**config.mk**
```make
export PLATFORM = asap7
export DESIGN_NAME = lif_spike_fifo_reader
export DESIGN_NICKNAME = d
export VERILOG_FILES = /design/src/rtl/lif_acc_pkg.sv /design/src/rtl/lif_lane_priority_enc.sv /design/src/rtl/lif_spike_fifo_reader.sv
export SDC_FILE = /design/constraint.sdc
export NUM_CORES = 1
export LEC_CHECK = 0
export CAP_MARGIN = 20
export CORE_MARGIN = 3
export CORE_UTILIZATION = 40
export CORNER = TC
export CTS_BUF_LIST = BUFx8_ASAP7_75t_R
export DETAILED_ROUTE_END_ITERATION = 7
export DONT_BUFFER_PORTS = 1
export HOLD_SLACK_MARGIN = 5.0
export SYNTH_ARGS = -nofsm -noshare
export SYNTH_HDL_FRONTEND = slang
export SYNTH_SLANG_ARGS = --single-unit
```
**constraint.sdc**
```tcl
# times in ps, capacitances in fF
create_clock -name clk_i -period 270 [get_ports clk_i]
set_input_delay 27 -clock clk_i [delete_from_list [all_inputs] [get_ports clk_i]]
set_output_delay 27 -clock clk_i [all_outputs]
set_load 3 [all_outputs]
```
**src/rtl/lif_acc_pkg.sv**
```systemverilog
// rtl/lif_acc_pkg.sv - shared types and defaults for the LIF spike FIFO reader
package lif_acc_pkg;

  typedef enum logic [2:0] {
    S_IDLE,
    S_REQ,
    S_WAIT,
    S_SCAN,
    S_EOS,
    S_DONE
  } state_t;

  localparam int DEF_NEURONS = 256;
  localparam int DEF_LANES   = 4;
  localparam int DEF_ADDR_W  = 8;
  localparam int EOS_ADDR    = 0;

endpackage

```
**src/rtl/lif_lane_priority_enc.sv**
```systemverilog
// rtl/lif_lane_priority_enc.sv - lowest-set-bit encoder over the spike lanes
module lif_lane_priority_enc #(
  parameter int LANES = 4,
  parameter int IDX_W = 2
) (
  input  logic [LANES-1:0] lanes,
  output logic [IDX_W-1:0] idx,
  output logic             any
);

  // Scanning downward lets the lowest set lane win the final assignment.
  always_comb begin
    idx = '0;
    any = 1'b0;
    for (int i = LANES - 1; i >= 0; i--) begin
      if (lanes[i]) begin
        idx = IDX_W'(i);
        any = 1'b1;
      end
    end
  end

endmodule

```
**src/rtl/lif_spike_fifo_reader.sv**
```systemverilog
// rtl/lif_spike_fifo_reader.sv - drains one timestep of spike words from a FIFO
// into AER events followed by an end-of-step token.
module lif_spike_fifo_reader
  import lif_acc_pkg::*;
#(
  parameter int NEURONS = DEF_NEURONS,
  parameter int LANES   = DEF_LANES,
  parameter int ADDR_W  = DEF_ADDR_W
) (
  input  logic              clk_i,
  input  logic              rst_i,
  input  logic              start_i,
  input  logic              fifo_empty_i,
  output logic              fifo_rd_o,
  input  logic [LANES-1:0]  fifo_rdata_bi,
  output logic              aer_valid_o,
  input  logic              aer_ready_i,
  output logic [ADDR_W-1:0] aer_addr_bo,
  output logic              aer_eos_o,
  output logic              busy_o,
  output logic              done_o
);

  localparam int WORDS = NEURONS / LANES;
  localparam int IDX_W = (LANES > 1) ? $clog2(LANES) : 1;
  localparam logic [ADDR_W-1:0] LAST_WORD = ADDR_W'(WORDS - 1);
  localparam logic [ADDR_W-1:0] LANES_A   = ADDR_W'(LANES);

  if (NEURONS > (1 << ADDR_W)) begin : g_bad_neurons
    $error("NEURONS exceeds the AER address space 2**ADDR_W");
  end
  if ((NEURONS % LANES) != 0) begin : g_bad_lanes
    $error("NEURONS must be a multiple of LANES");
  end

  state_t            state;
  logic [ADDR_W-1:0] word;
  logic [LANES-1:0]  lanes;
  logic [IDX_W-1:0]  idx;
  logic              any;

  lif_lane_priority_enc #(
    .LANES(LANES),
    .IDX_W(IDX_W)
  ) u_enc (
    .lanes(lanes),
    .idx  (idx),
    .any  (any)
  );

  always_ff @(posedge clk_i) begin
    if (rst_i) begin
      state <= S_IDLE;
      word  <= '0;
      lanes <= '0;
    end else begin
      case (state)
        S_IDLE: begin
          if (start_i) begin
            word  <= '0;
            state <= S_REQ;
          end
        end
        S_REQ: begin
          if (!fifo_empty_i) state <= S_WAIT;
        end
        S_WAIT: begin
          lanes <= fifo_rdata_bi;
          state <= S_SCAN;
        end
        S_SCAN: begin
          if (any) begin
            if (aer_ready_i) lanes <= lanes & ~(LANES'(1) << idx);
          end else if (word == LAST_WORD) begin
            state <= S_EOS;
          end else begin
            word  <= word + 1'b1;
            state <= S_REQ;
          end
        end
        S_EOS: begin
          if (aer_ready_i) state <= S_DONE;
        end
        S_DONE:  state <= S_IDLE;
        default: state <= S_IDLE;
      endcase
    end
  end

  // Event outputs decode purely from registered state, so they hold while stalled.
  assign fifo_rd_o   = (state == S_REQ) && !fifo_empty_i && !rst_i;
  assign aer_valid_o = ((state == S_SCAN) && any) || (state == S_EOS);
  assign aer_eos_o   = (state == S_EOS);
  assign aer_addr_bo = ((state == S_SCAN) && any) ? (word * LANES_A + ADDR_W'(idx))
                                                  : ADDR_W'(EOS_ADDR);
  assign busy_o      = (state != S_IDLE);
  assign done_o      = (state == S_DONE);

endmodule
```
After elaboration in Yosys (flattened, before gate mapping)
Cells that the tools add are included.
W data, S select, Z words.
{"block": "word_totals", "reg_bits": 15, "in_bits": 9, "output_inout_bits": 13, "wordCells": 56}
{"block": "op_classes", "eq_ne": 13, "n_reduce_logical": 13, "bitwise": 2, "mux": 22, "n_addsub": 2, "shift": 1}
{"operator": "$mux W8", "n": 4}
{"operator": "$pmux W8 S2", "n": 1}
{"operator": "$mux W3", "n": 5}
{"operator": "$pmux W3 S5", "n": 1}
{"operator": "$ne A2 B2 Y1 const B", "n": 7}
{"operator": "$add A8 B1 Y8 const B", "n": 1}
{"operator": "$add A8 B2 Y8", "n": 1}
{"operator": "$eq A8 B6 Y1 const B", "n": 1}
{"operator": "$mux W2", "n": 4}
{"operator": "$mux W4", "n": 2}
{"operator": "$pmux W4 S2", "n": 1}
{"operator": "$reduce_and A4 Y1", "n": 2}
{"operator": "$eq A3 B2 Y1 const B", "n": 2}
{"operator": "$eq A3 B3 Y1 const B", "n": 2}
{"operator": "$and A4 B4 Y4", "n": 1}
{"operator": "$mux W1", "n": 4}
{"operator": "$not A4 Y4", "n": 1}
{"operator": "$reduce_bool A2 Y1", "n": 2}
{"operator": "$shl A1 B2 Y4 const A", "n": 1}
{"operator": "$eq A3 B1 Y1 const B", "n": 1}
{"operator": "$logic_and A1 B1 Y1", "n": 3}
{"operator": "$logic_not A3 Y1", "n": 1}
{"operator": "$reduce_and A3 Y1", "n": 1}
{"operator": "$reduce_bool A3 Y1", "n": 1}
{"operator": "other kinds (2)", "n": 3}

Depth between registers and ports, before layout
Gate-level depths: netlist of the first run.
{"block": "logic_depth", "ltp_word": 10, "depth_mapped": 8, "depth_no_buf": 5}

Hierarchy
From an unflattened synthesis of the first run, not the netlist that was laid out.
{"block": "unflattened", "hier_cells": 156, "hier_area_um2": 17.438}
{"module": "lif_spike_fifo_reader", "area_per_inst_um2": 16.884, "seq_area_each_um2": 4.374, "cells_per_inst": 150, "instances": 1}
{"module": "lif_lane_priority_enc", "area_per_inst_um2": 0.554, "seq_area_each_um2": 0.000, "cells_per_inst": 6, "instances": 1}

Worst setup path after synthesis of the first run
Ideal clock, no wire load.
{"block": "synth_timing", "kind": "reg2reg", "start": "register word[2]", "end": "register word[0]", "setup_slack_ps": 8.1, "required_ps": 249.8, "arrival_ps": 241.8, "stages_incl_launch_ff": 8, "path_buffers": 2, "synth_period_minus_slack_ps": 261.9, "setup_ps": 20.2, "cell_sequence": "DFFHQNx1 -> OR4x1 -> BUFx6f -> OA31x2 -> OA21x2 -> BUFx6f -> NAND2x1 -> OA211x2"}
{"block": "synth_between", "elab_chain_len": 3}
{"item": "start, declared", "line": "lif_spike_fifo_reader.sv:37", "source": "logic [ADDR_W-1:0] word;"}
{"item": "start signal, assigned", "line": "lif_spike_fifo_reader.sv:77", "source": "word <= word + 1'b1;"}
{"item": "$eq A8 B6 Y1", "line": "lif_spike_fifo_reader.sv:74", "source": "end else if (word == LAST_WORD) begin"}
{"item": "$ne A2 B2 Y1 (no source line)"}
{"item": "$reduce_and A4 Y1 (no source line)"}
Every way passes these cells.
A chain may end at the register's enable or synchronous reset.

Worst setup path after layout of the first run
{"block": "layout_timing", "start": "register state[2]", "end": "output port aer_addr_bo[1]"}
{"block": "layout_between", "elab_chain_len": 3}
{"item": "start, declared", "line": "lif_spike_fifo_reader.sv:36", "source": "state_t state;"}
{"item": "start signal, assigned", "line": "lif_spike_fifo_reader.sv:53", "source": "state <= S_IDLE;"}
{"item": "start signal, assigned", "line": "lif_spike_fifo_reader.sv:61", "source": "state <= S_REQ;"}
{"item": "start signal, assigned", "line": "lif_spike_fifo_reader.sv:65", "source": "if (!fifo_empty_i) state <= S_WAIT;"}
{"item": "$eq A3 B2 Y1", "line": "lif_spike_fifo_reader.sv:94", "source": "assign aer_addr_bo = ((state == S_SCAN) && any) ? (word * LANES_A + ADDR_W'(idx))"}
{"item": "$logic_and A1 B1 Y1", "line": "lif_spike_fifo_reader.sv:94"}
{"item": "$mux W8", "line": "lif_spike_fifo_reader.sv:94"}
{"item": "end, declared", "line": "lif_spike_fifo_reader.sv:18", "source": "output logic [ADDR_W-1:0] aer_addr_bo,"}
Every way passes these cells.

==> results of run 1 <==
-- what timing repair did --
item,CTS,global route
hold endpoints to repair,8,0
gates cloned,0,0
hold buffers,11,0
resized for setup,6,1
endpoints found under the setup margin,9,7
pin swaps,1,1
setup buffers,8,3
-- metrics by stage --
step / worst slack (ps) / power, mW / cells / hold slack, ps
2_1_floorplan: 8.06 / 0.121 / 141 / 34.0
3_3_place_gp: 12.8 / 0.125 / 189 / 23.3
3_5_place_dp: 9.98 / 0.126 / 189 / 24.0
4_1_cts: 0.278 / 0.196 / 212 / 8.59
5_1_grt: -3.40 / 0.202 / 215 / 9.28
6_report: 3.46 / 0.196 / 215 / 9.74
-- per-layer routing --
| metal | track usage [%] | vias to the layer above | wire (um) |
|---|---|---|---|
| M1 | - | 554 | - |
| M2 | 6.03 | 739 | 142 |
| M3 | 6.13 | 67 | 188 |
| M4 | 2.34 | 13 | 48 |
| M5 | 0.936 | 0 | 15 |
| M6 | 0 | 0 | 0 |
| M7 | 0 | - | 0 |
-- cell usage in the layout, fill, tap and decap left out --
master	instances
INVx2_ASAP7_75t_R	3
BUFx3_ASAP7_75t_R	26
DFFHQNx1_ASAP7_75t_R	13
AND4x2_ASAP7_75t_R	3
INVx1_ASAP7_75t_R	14
AND2x2_ASAP7_75t_R	1
NAND2x1_ASAP7_75t_R	8
OA211x2_ASAP7_75t_R	2
OR5x1_ASAP7_75t_R	1
OAI21x1_ASAP7_75t_R	8
OA31x2_ASAP7_75t_R	1
OR2x2_ASAP7_75t_R	2
NOR3x1_ASAP7_75t_R	1
OA21x2_ASAP7_75t_R	10
BUFx2_ASAP7_75t_R	11
AOI21x1_ASAP7_75t_R	6
AO21x1_ASAP7_75t_R	5
BUFx4f_ASAP7_75t_R	1
OR4x1_ASAP7_75t_R	5
BUFx8_ASAP7_75t_R	3
OA33x2_ASAP7_75t_R	1
OR3x1_ASAP7_75t_R	6
DFFHQNx2_ASAP7_75t_R	2
BUFx6f_ASAP7_75t_R	1
AND4x1_ASAP7_75t_R	3
AO32x1_ASAP7_75t_R	3
AND5x1_ASAP7_75t_R	2
NOR2x1_ASAP7_75t_R	15
AND3x1_ASAP7_75t_R	13
OA22x2_ASAP7_75t_R	1
-- worst max path at each step --
stage | start | end | slack (ps) | cells past startpoint
after detailed placement | lanes[2] | word[1] | 10 | 5
final | state[2] | aer_addr_bo[1] | 3 | 4
after floorplan | word[2] | word[0] | 8 | 7
after global routing | state[0] | aer_addr_bo[2] | -3 | 4
after global placement | lanes[2] | word[1] | 13 | 5
after CTS | state[2] | aer_addr_bo[1] | 0.3 | 4
-- power by group through the flow --
| stage | Clock, mW | Combinational, mW | Sequential [mW] |
|---|---|---|---|
| 3_5_place_dp | 0 | 0.0486 | 0.0770 |
| 2_1_floorplan | 0 | 0.0458 | 0.0755 |
| 3_3_place_gp | 0 | 0.0479 | 0.0770 |
| 4_1_cts | 0.0630 | 0.0595 | 0.0732 |
| 6_report | 0.0619 | 0.0611 | 0.0733 |
| 5_1_grt | 0.0652 | 0.0636 | 0.0734 |
-- area by class of cell --
class | count | area (sq um)
clock buffers | 3 | 0.525
clock inverters | 1 | 0.0583
fillers | 200 | 17.4
inverters | 16 | 0.729
multi-input cells | 97 | 9.80
flip-flops and latches | 15 | 4.40
well taps | 44 | 1.28
repair buffers | 39 | 3.34
-- worst max-delay path, delay by kind of cell, from the launching register on --
kind / cells / cell delay (ps)
flops: 1 / 56
buf+inv: 2 / 56
simple gates: 2 / 80
-- state kept, by name, summed over array words and instances, names as in the netlist --
register,cells
word,8
lanes,4
state,3
-- cell families (layout without fill, tap and decap cells) --
logic type      Yosys count  count (layout)
flops                    15              15
compound gates           37              37
simple gates             60              60
buf+inv                  29              59
==> impl_metrics.sql, run 1 <==
INSERT INTO impl_metrics (metric_group, metric, value, unit) VALUES
('run_status', 'run_status', 'finished, final reports clean', ''),
('cells_and_area', 'final_core_utilization', '53.7', '%'),
('routing', 'route.antenna.remaining_nets', '0', ''),
('yosys', 'synth-adder-area-share', '0', '%'),
('yosys', 'syn_nets', '150', ''),
('cells_and_area', 'area_growth', '24.6', '%'),
('timing', 'setup-violations-final', '0', ''),
('placement', 'finalWeightedCongestion', '0.494', ''),
('yosys', 'synth_cell_count_leaders', '16 x INVx1_ASAP7_75t_R, 15 x DFFHQNx1_ASAP7_75t_R, 15 x NOR2x1_ASAP7_75t_R, 13 x AND3x1_ASAP7_75t_R, 10 x OA21x2_ASAP7_75t_R', ''),
('yosys', 'synth.most_common_cell', 'INVx1_ASAP7_75t_R', ''),
('yosys', 'synth-async-reset-ratio', '0', '%'),
('yosys', 'synth_comb_area_leader', 'simple AND/OR/NAND/NOR gates', ''),
('timing', 'finalMaxSlewViolations', '0', ''),
('pwr', 'power.ir.vdd_worst', '3.12', 'mV'),
('critical_path', 'largest_fanout_on_the_critical_path', '12', ''),
('min_path', 'hold_depth', '3', ''),
('global_routing', 'grt_overflow', '0', ''),
('timing', 'finClkSkew', '1.36', 'ps'),
('placement', 'placedInstanceArea', '17.6', 'sq um'),
('critical_path', 'cells_traversed_along_the_worst_timing_path', 'BUFx4f -> AND3x1 -> BUFx6f -> AND4x2', ''),
('job', 'max_cap_violations', '0', ''),
('yosys', 'leading_post_synthesis_cells_by_cell_area', 'DFFHQNx1_ASAP7_75t_R 27%, NOR2x1_ASAP7_75t_R 8.1%, AND3x1_ASAP7_75t_R 7.0%', ''),
('global_routing', 'groute.usage.overall', '3.16', '%'),
('clock_tree', 'cts_num_sinks', '15', ''),
('yosys', 'synthFlopType', 'DFFHQNx1_ASAP7_75t_R', ''),
('routing', 'drt-pass1-iter-count', '2', ''),
('placement', 'detailed_place_hpwl', '297', 'um'),
('timing', 'achievable-frequency', '3750', 'MHz'),
('placement', 'io_buffer_count', '0', ''),
('timing', 'tightestPinTransition', '82.0', 'ps'),
('clock_tree', 'ctsRootBufferMaster', 'BUFx8_ASAP7_75t_R', ''),
('yosys', 'synthDominantCellAreaShare', '27.1', '%'),
('critical_path', 'worst_ep_required_time', '243', 'ps'),
('critical_path', 'timing.rr.end', 'lanes[2]', ''),
('timing', 'relSlewSlack', '74.4', '%'),
('routing', 'total_detailed_routing_wirelength', '394', 'um'),
('clock_tree', 'cts_inserted_buffers', '3', ''),
('global_routing', 'grt_first_pass_wirelength', '623', 'um'),
('die', 'core.rowCount', '22', ''),
('min_path', 'min_to', 'state[2]', ''),
('clock_tree', 'max-clock-path-buffers', '2', ''),
('pwr', 'comb_power_share', '31.1', '%'),
('critical_path', 'worst_setup_path_start_kind', 'flop', ''),
('pwr', 'cellInternalPower', '0.138', 'mW'),
('routing', 'via_count', '1373', ''),
('die', 'start_util', '43.0', '%'),
('cells_and_area', 'n_antenna_cell', '0', ''),
('routing', 'route.detailed.drc', '0', ''),
('pwr', 'power_density', '9750', 'nW/um^2'),
('timing', 'fin_setup_tns', '0', 'ps'),
('timing', 'fin_crit_sh', '98.7', '%'),
('yosys', 'yosys.area_share.xor_xnor', '0', '%'),
('critical_path', 'reg2reg_slack', '6', 'ps'),
('min_path', 'min_from', 'aer_ready_i', ''),
('global_routing', 'grt_start_max_net_pins', '13', ''),
('cells_and_area', 'final_layout_size_suffix_gt1_share', '39.8', '%'),
('critical_path', 'timing.critical_path.slowest_stage_cell', 'DFFHQNx1_ASAP7_75t_R', ''),
('yosys', 'post_synth_and_or_nand_nor_area_fraction', '34.7', '%'),
('routing', 'via_density_per_instance', '6.39', ''),
('yosys', 'synth.cell_area', '16.2', 'sq um'),
('routing', 'drtIter0Drc', '24', ''),
('timing', 'timing.final.hold_violations', '0', ''),
('critical_path', 'slowest_delay', '56', 'ps'),
('clock_tree', 'cts_tree', 'done', ''),
('cells_and_area', 'stdcell_area', '20.1', 'sq um'),
('yosys', 'synth_sequential_area_ratio', '27.1', '%'),
('yosys', 'ys_warn_count', '1', ''),
('clock_tree', 'clkTransAtPathRegs', '13', 'ps'),
('die', 'boundaryPins', '22', ''),
('die', 'core_area', '37.5', 'sq um'),
('pwr', 'switching_share', '29.5', '%');
No activity file was read; power rests on OpenSTA's default activity.
==> run 2, diff against run 1 <==
--- a/config.mk
+++ b/config.mk
@@ -6,6 +6,7 @@
 export NUM_CORES = 1
 export LEC_CHECK = 0
 export CAP_MARGIN = 20
+export CORE_ASPECT_RATIO = 0.8
 export CORE_MARGIN = 3
 export CORE_UTILIZATION = 40
 export CORNER = TC
==> impl_metrics.sql, run 2 (synthesis gave the netlist of run 1 again) <==
INSERT INTO impl_metrics (metric_group, metric, value, unit) VALUES
('run_status', 'run_status', 'finished, final reports clean', ''),
('pwr', 'cellInternalPower', '0.134', 'mW'),
('global_routing', 'grt_first_pass_wirelength', '628', 'um'),
('timing', 'fin_setup_tns', '0', 'ps'),
('critical_path', 'worst_ep_required_time', '243', 'ps'),
('routing', 'drtIter0Drc', '31', ''),
('routing', 'drt-pass1-iter-count', '3', ''),
('critical_path', 'largest_fanout_on_the_critical_path', '5', ''),
('routing', 'route.antenna.remaining_nets', '0', ''),
('critical_path', 'cells_traversed_along_the_worst_timing_path', 'AND4x2 -> OR4x1 -> BUFx3 -> NOR2x1', ''),
('clock_tree', 'cts_inserted_buffers', '3', ''),
('routing', 'route.detailed.drc', '0', ''),
('cells_and_area', 'commonest_non_fill_non_tap_cell_in_the_layout', 'BUFx3_ASAP7_75t_R', ''),
('die', 'die_w', '13.1', 'um'),
('die', 'die-area', '153', 'sq um'),
('pwr', 'switching_share', '30.2', '%'),
('cells_and_area', 'area_growth', '19.8', '%'),
('cells_and_area', 'largest_reg_flops', '8', ''),
('critical_path', 'worst_r2r_startpoint', 'word[0]', ''),
('routing', 'routed_len_inst', '1.94', 'um'),
('die', 'core.rowCount', '20', ''),
('critical_path', 'critical_path_class', 'reg2out', ''),
('global_routing', 'grt_start_max_net_pins', '13', ''),
('cells_and_area', 'final_core_utilization', '50.6', '%'),
('critical_path', 'worstSetupEndpointType', 'primary output', ''),
('clock_tree', 'cts_num_sinks', '15', ''),
('critical_path', 'worst_setup_path_start_kind', 'flop', ''),
('global_routing', 'grt_overflow', '0', ''),
('placement', 'io_buffer_count', '0', ''),
('die', 'start_util', '42.3', '%'),
('placement', 'finalWeightedCongestion', '0.568', ''),
('cells_and_area', 'stdcell_area', '19.3', 'sq um'),
('die', 'core_area', '38.2', 'sq um'),
('timing', 'finalMaxSlewViolations', '0', ''),
('critical_path', 'worstPathBufferInverterCount', '1', ''),
('critical_path', 'crit_family', 'simple AND/OR/NAND/NOR gates', ''),
('cells_and_area', 'top_register', 'word', ''),
('timing', 'timing.hold.ws', '9.24', 'ps'),
('timing', 'timing.final.hold_violations', '0', ''),
('die', 'die_h', '11.7', 'um'),
('min_path', 'min_from', 'aer_ready_i', ''),
('pwr', 'comb_power_share', '28.2', '%'),
('clock_tree', 'clock_latency', '44', 'ps'),
('clock_tree', 'max-clock-path-buffers', '2', ''),
('cells_and_area', 'most-common-layout-cells', '22 x BUFx3_ASAP7_75t_R, 16 x INVx1_ASAP7_75t_R, 15 x NOR2x1_ASAP7_75t_R, 14 x DFFHQNx1_ASAP7_75t_R, 13 x AND3x1_ASAP7_75t_R', ''),
('timing', 'finClkSkew', '1.48', 'ps'),
('cells_and_area', 'num-nets-final', '175', ''),
('routing', 'via_density_per_instance', '6.52', ''),
('routing', 'via_count', '1336', ''),
('timing', 'relSlewSlack', '75.9', '%'),
('pwr', 'power_density', '9950', 'nW/um^2'),
('critical_path', 'timing.critical_path.slowest_stage_cell', 'DFFHQNx1_ASAP7_75t_R', ''),
('critical_path', 'slowest_delay', '58', 'ps'),
('job', 'max_cap_violations', '0', ''),
('timing', 'fin_crit_sh', '97.0', '%'),
('timing', 'achievable-frequency', '3820', 'MHz'),
('clock_tree', 'cts_max_level', '1', ''),
('cells_and_area', 'n_fill_cell', '214', ''),
('timing', 'tightestPinTransition', '77.1', 'ps'),
('cells_and_area', 'reg_top3', 'word: 8 flops, lanes: 4 flops, state: 3 flops', ''),
('clock_tree', 'cts_tree', 'done', ''),
('pwr', 'power.ir.vdd_worst', '3.26', 'mV'),
('pwr', 'seq_power_share', '38.8', '%'),
('cells_and_area', 'n_antenna_cell', '0', ''),
('pwr', 'post-layout-total-power', '0.193', 'mW'),
('pwr', 'power_frac_clock', '32.9', '%'),
('clock_tree', 'ctsRootBufferMaster', 'BUFx8_ASAP7_75t_R', ''),
('cells_and_area', 'final_layout_size_suffix_gt1_share', '35.2', '%'),
('die', 'boundaryPins', '22', ''),
('clock_tree', 'clkTransAtPathRegs', '14', 'ps'),
('routing', 'total_detailed_routing_wirelength', '398', 'um'),
('global_routing', 'number_of_global_route_vias_before_repair', '1244', ''),
('critical_path', 'worstSetupStartpoint', 'lanes[3]', ''),
('global_routing', 'groute.usage.overall', '3.20', '%'),
('pwr', 'power.switching', '0.0581', 'mW'),
('placement', 'detailed_place_hpwl', '316', 'um'),
('timing', 'final.min_clock_period', '262', 'ps'),
('placement', 'placedInstanceArea', '17.8', 'sq um'),
('pwr', 'p_leak', '19.0', 'nW'),
('timing', 'setup-violations-final', '0', ''),
('min_path', 'min-delay-path-class', 'in2reg', ''),
('critical_path', 'critical_path_arrival', '235', 'ps');
[run 2: cell count changes in the layout (fill, tap and decap cells not counted), sizes merged]
cell,delta
BUF,-6
[run 2: worst min-delay path, delay by kind of cell]
family / cells / cell delay, ps
simple gates: 1 / 8
buf+inv: 1 / 13
compound gates: 1 / 18
[run 2: through the flow]
| stage | setup slack, ps | cells |
|---|---|---|
| finish | 8.20 | 205 |
| global route | -0.116 | 205 |
| CTS | 3.36 | 204 |
| detailed placement | 17.5 | 188 |
| global placement | 21.7 | 188 |
| floorplan | 8.06 | 141 |
[run 2: area by class of cell]
class | instances | area [sq um] | share of cell area, %
clock inverters | 1 | 0.0583 | 0.301
repair buffers | 33 | 2.73 | 14.1
inverters | 16 | 0.700 | 3.62
flip-flops and latches | 15 | 4.39 | 22.7
well taps | 40 | 1.17 | 6.03
multi-input cells | 97 | 9.78 | 50.6
clock buffers | 3 | 0.525 | 2.71
[run 2: final timing paths]
path | end | slack, ps | cells after the start
worst max-delay path | aer_addr_bo[4] | 8 | 4
worst min-delay path | state[2] | 9 | 3
worst max register to register | word[5] | 12 | 6
worst min register to register | word[6] | 75 | 2
[run 2: routing by layer]
metal / up-vias / wire, um / track usage [%]
M5: 0 / 9 / 0.713
M7: - / 0 / 0
M3: 63 / 179 / 5.80
M2: 717 / 162 / 7.13
M6: 0 / 0 / 0
M4: 14 / 46 / 2.02
M1: 542 / - / -
[run 2: timing repair]
item                                    4_1_cts  5_1_grt
pin swaps                                     1        1
setup buffers                                 1        1
gates resized for setup                       0        1
endpoints found under the setup margin        5        7
hold endpoints to repair                      8        0
hold buffers                                 11        0
[run 2: power by group through the flow]
stage               Sequential, mW  Clock, mW  Combinational (mW)
global route                0.0750     0.0664              0.0566
floorplan                   0.0755          0              0.0458
detailed placement          0.0766          0              0.0507
global placement            0.0765          0              0.0500
CTS                         0.0746     0.0642              0.0538
finish                      0.0747     0.0634              0.0544
==> run 3, diff against run 2 <==
==> constraint.sdc (replaced) <==
# times in ps, capacitances in fF
create_clock -name clk_i -period 225 [get_ports clk_i]
set_input_delay 22.5 -clock clk_i [delete_from_list [all_inputs] [get_ports clk_i]]
set_output_delay 22.5 -clock clk_i [all_outputs]
set_load 3 [all_outputs]
==> impl_metrics.sql, run 3 (synthesis gave the netlist of run 1 again) <==
INSERT INTO impl_metrics (metric_group, metric, value, unit) VALUES
('min_path', 'min_to', 'state[2]', ''),
('critical_path', 'worstSetupEndpointType', 'primary output', ''),
('global_routing', 'grt_start_max_net_pins', '12', ''),
('timing', 'setup-violations-final', '24', ''),
('timing', 'timing.hold.ws', '4.42', 'ps'),
('timing', 'rsz0062_at_grt', 'true', ''),
('clock_tree', 'max-clock-path-buffers', '2', ''),
('cells_and_area', 'final_layout_size_suffix_gt1_share', '52.1', '%'),
('cells_and_area', 'top_register', 'word', ''),
('timing', 'timing.final.hold_violations', '0', ''),
('routing', 'via_density_per_instance', '6.54', ''),
('global_routing', 'grt_overflow', '0', ''),
('die', 'die_w', '13.1', 'um'),
('placement', 'instance_count_after_placement_with_tap_cells_included', '201', ''),
('die', 'core_area', '38.2', 'sq um'),
('critical_path', 'worst_ep_required_time', '203', 'ps'),
('job', 'max_cap_violations', '0', ''),
('cells_and_area', 'commonest_non_fill_non_tap_cell_in_the_layout', 'BUFx3_ASAP7_75t_R', ''),
('critical_path', 'timing.reg2reg.worst_path_depth', '7', ''),
('cells_and_area', 'n_antenna_cell', '0', ''),
('clock_tree', 'cts_num_sinks', '15', ''),
('critical_path', 'worst_setup_path_start_kind', 'flop', ''),
('pwr', 'seq_power_share', '32.7', '%'),
('die', 'die_h', '11.7', 'um'),
('cells_and_area', 'reg_top3', 'word: 8 flops, lanes: 4 flops, state: 3 flops', ''),
('critical_path', 'critical_path_arrival', '229', 'ps'),
('timing', 'finClkSkew', '1.87', 'ps'),
('timing', 'worst_slack', '-26.1', 'ps'),
('critical_path', 'timing.rr.end', 'word[1]', ''),
('pwr', 'switching_share', '29.6', '%'),
('routing', 'total_detailed_routing_wirelength', '453', 'um'),
('clock_tree', 'clkTransAtPathRegs', '14', 'ps'),
('placement', 'finalWeightedCongestion', '0.548', ''),
('placement', 'detailed_place_hpwl', '317', 'um'),
('routing', 'routed_len_inst', '1.97', 'um'),
('clock_tree', 'cts_tree', 'done', ''),
('global_routing', 'number_of_global_route_vias_before_repair', '1395', ''),
('clock_tree', 'cts_inserted_buffers', '3', ''),
('pwr', 'power_frac_clock', '27.8', '%'),
('timing', 'achievable-frequency', '3980', 'MHz'),
('cells_and_area', 'area_growth', '46.5', '%'),
('run_status', 'run_status', 'complete, but fails checks', ''),
('routing', 'drt-pass1-iter-count', '3', ''),
('min_path', 'min-delay-path-class', 'in2reg', ''),
('critical_path', 'largest_fanout_on_the_critical_path', '7', ''),
('die', 'start_util', '42.3', '%'),
('global_routing', 'groute.usage.overall', '3.31', '%'),
('critical_path', 'critical_path_class', 'reg2out', ''),
('clock_tree', 'cts_max_level', '1', ''),
('timing', 'tightestPinTransition', '75.1', 'ps'),
('pwr', 'power.ir.vdd_worst', '3.41', 'mV'),
('cells_and_area', 'area_taken_by_multi_input_logic_gates', '10.9', 'sq um'),
('pwr', 'power.switching', '0.0791', 'mW'),
('pwr', 'p_leak', '27.2', 'nW'),
('cells_and_area', 'post_layout_nonfiller_instances', '230', ''),
('pwr', 'comb_power_share', '39.5', '%'),
('routing', 'drtIter0Drc', '19', ''),
('critical_path', 'worst_r2r_startpoint', 'state[1]', ''),
('pwr', 'post-layout-total-power', '0.267', 'mW'),
('timing', 'final.min_clock_period', '251', 'ps'),
('clock_tree', 'clock_latency', '44', 'ps'),
('cells_and_area', 'most-common-layout-cells', '33 x BUFx3_ASAP7_75t_R, 16 x INVx1_ASAP7_75t_R, 14 x DFFHQNx1_ASAP7_75t_R, 12 x BUFx6f_ASAP7_75t_R, 11 x BUFx2_ASAP7_75t_R', ''),
('cells_and_area', 'num-nets-final', '200', ''),
('cells_and_area', 'area.sequential', '4.39', 'sq um'),
('placement', 'pre_cts_ws', '-24.7', 'ps'),
('die', 'die-area', '153', 'sq um'),
('pwr', 'cellInternalPower', '0.188', 'mW'),
('min_path', 'hold_depth', '3', ''),
('cells_and_area', 'n_fill_cell', '171', ''),
('routing', 'via_count', '1504', ''),
('critical_path', 'reg2reg_slack', '-23', 'ps'),
('min_path', 'min_from', 'aer_ready_i', ''),
('die', 'boundaryPins', '22', ''),
('timing', 'finalMaxSlewViolations', '0', ''),
('cells_and_area', 'largest_reg_flops', '8', ''),
('die', 'core.rowCount', '20', ''),
('pwr', 'power_density', '11300', 'nW/um^2'),
('global_routing', 'grt_first_pass_wirelength', '659', 'um'),
('routing', 'route.detailed.drc', '0', ''),
('routing', 'route.antenna.remaining_nets', '0', ''),
('timing', 'relSlewSlack', '76.5', '%'),
('timing', 'fin_crit_sh', '112', '%'),
('run_status', 'violations', 'negative setup slack', ''),
('clock_tree', 'ctsRootBufferMaster', 'BUFx8_ASAP7_75t_R', ''),
('placement', 'io_buffer_count', '0', '');
## run 3: cell types whose count changed in the layout (fill, tap and decap cells not counted), sizes merged
cell,before,now
BUF,36,61
## run 3: layout make-up
| type | instances | area share (%) |
|---|---|---|
| clock buffers | 3 | 2.22 |
| clock inverters | 1 | 0.185 |
| inverters | 16 | 3.02 |
| multi-input cells | 97 | 45.9 |
| flip-flops and latches | 15 | 18.5 |
| well taps | 40 | 4.93 |
| repair buffers | 58 | 25.2 |
## run 3: stage by stage
step | TNS (ps) | utilization, % | area [sq um]
4_1_cts | -280 | 58.7 | 22.4
2_1_floorplan | -295 | - | 16.3
5_1_grt | -445 | 61.9 | 23.7
6_report | -348 | 61.9 | 23.7
3_5_place_dp | -140 | 49.7 | 19.0
3_3_place_gp | -122 | 49.7 | 19.0
## run 3: worst max-delay path, stage by stage, from the launching register on
cell	delay (ps)
DFFHQNx1_ASAP7_75t_R	61
BUFx3_ASAP7_75t_R	27
OR4x1_ASAP7_75t_R	45
BUFx6f_ASAP7_75t_R	29
NOR2x2_ASAP7_75t_R	19
## run 3: worst max-delay path by stage
stage	start	end	slack, ps	cells after the start
after detailed placement	state[1]	word[1]	-25	6
final	state[0]	aer_addr_bo[7]	-26	4
after global placement	state[1]	word[1]	-21	6
after CTS	lanes[1]	aer_valid_o	-22	4
after global routing	state[0]	aer_addr_bo[2]	-30	4
after floorplan	word[0]	word[0]	-36	7
## run 3: layer usage
layer	vias to the layer above	GRT usage, %	wire length [um]
M2	796	7.01	160
M7	-	0	0
M4	15	1.51	47
M1	592	-	-
M5	0	0.898	13
M6	0	0	0
M3	101	6.63	231
## run 3: what timing repair did
action                                 in CTS  in global routing
gates resized for setup                    29                 15
pin swaps                                  19                 20
hold buffers                               11                  0
setup endpoints to repair                  23                 27
setup buffers                              10                  6
endpoints found under the hold margin       9                  0
## run 3: power groups by stage
stage	clock network, mW	registers [mW]	logic, mW
2_1_floorplan	0	0.0908	0.0560
6_report	0.0743	0.0875	0.106
5_1_grt	0.0773	0.0876	0.109
4_1_cts	0.0747	0.0873	0.0917
3_5_place_dp	0	0.0906	0.0709
3_3_place_gp	0	0.0905	0.0705
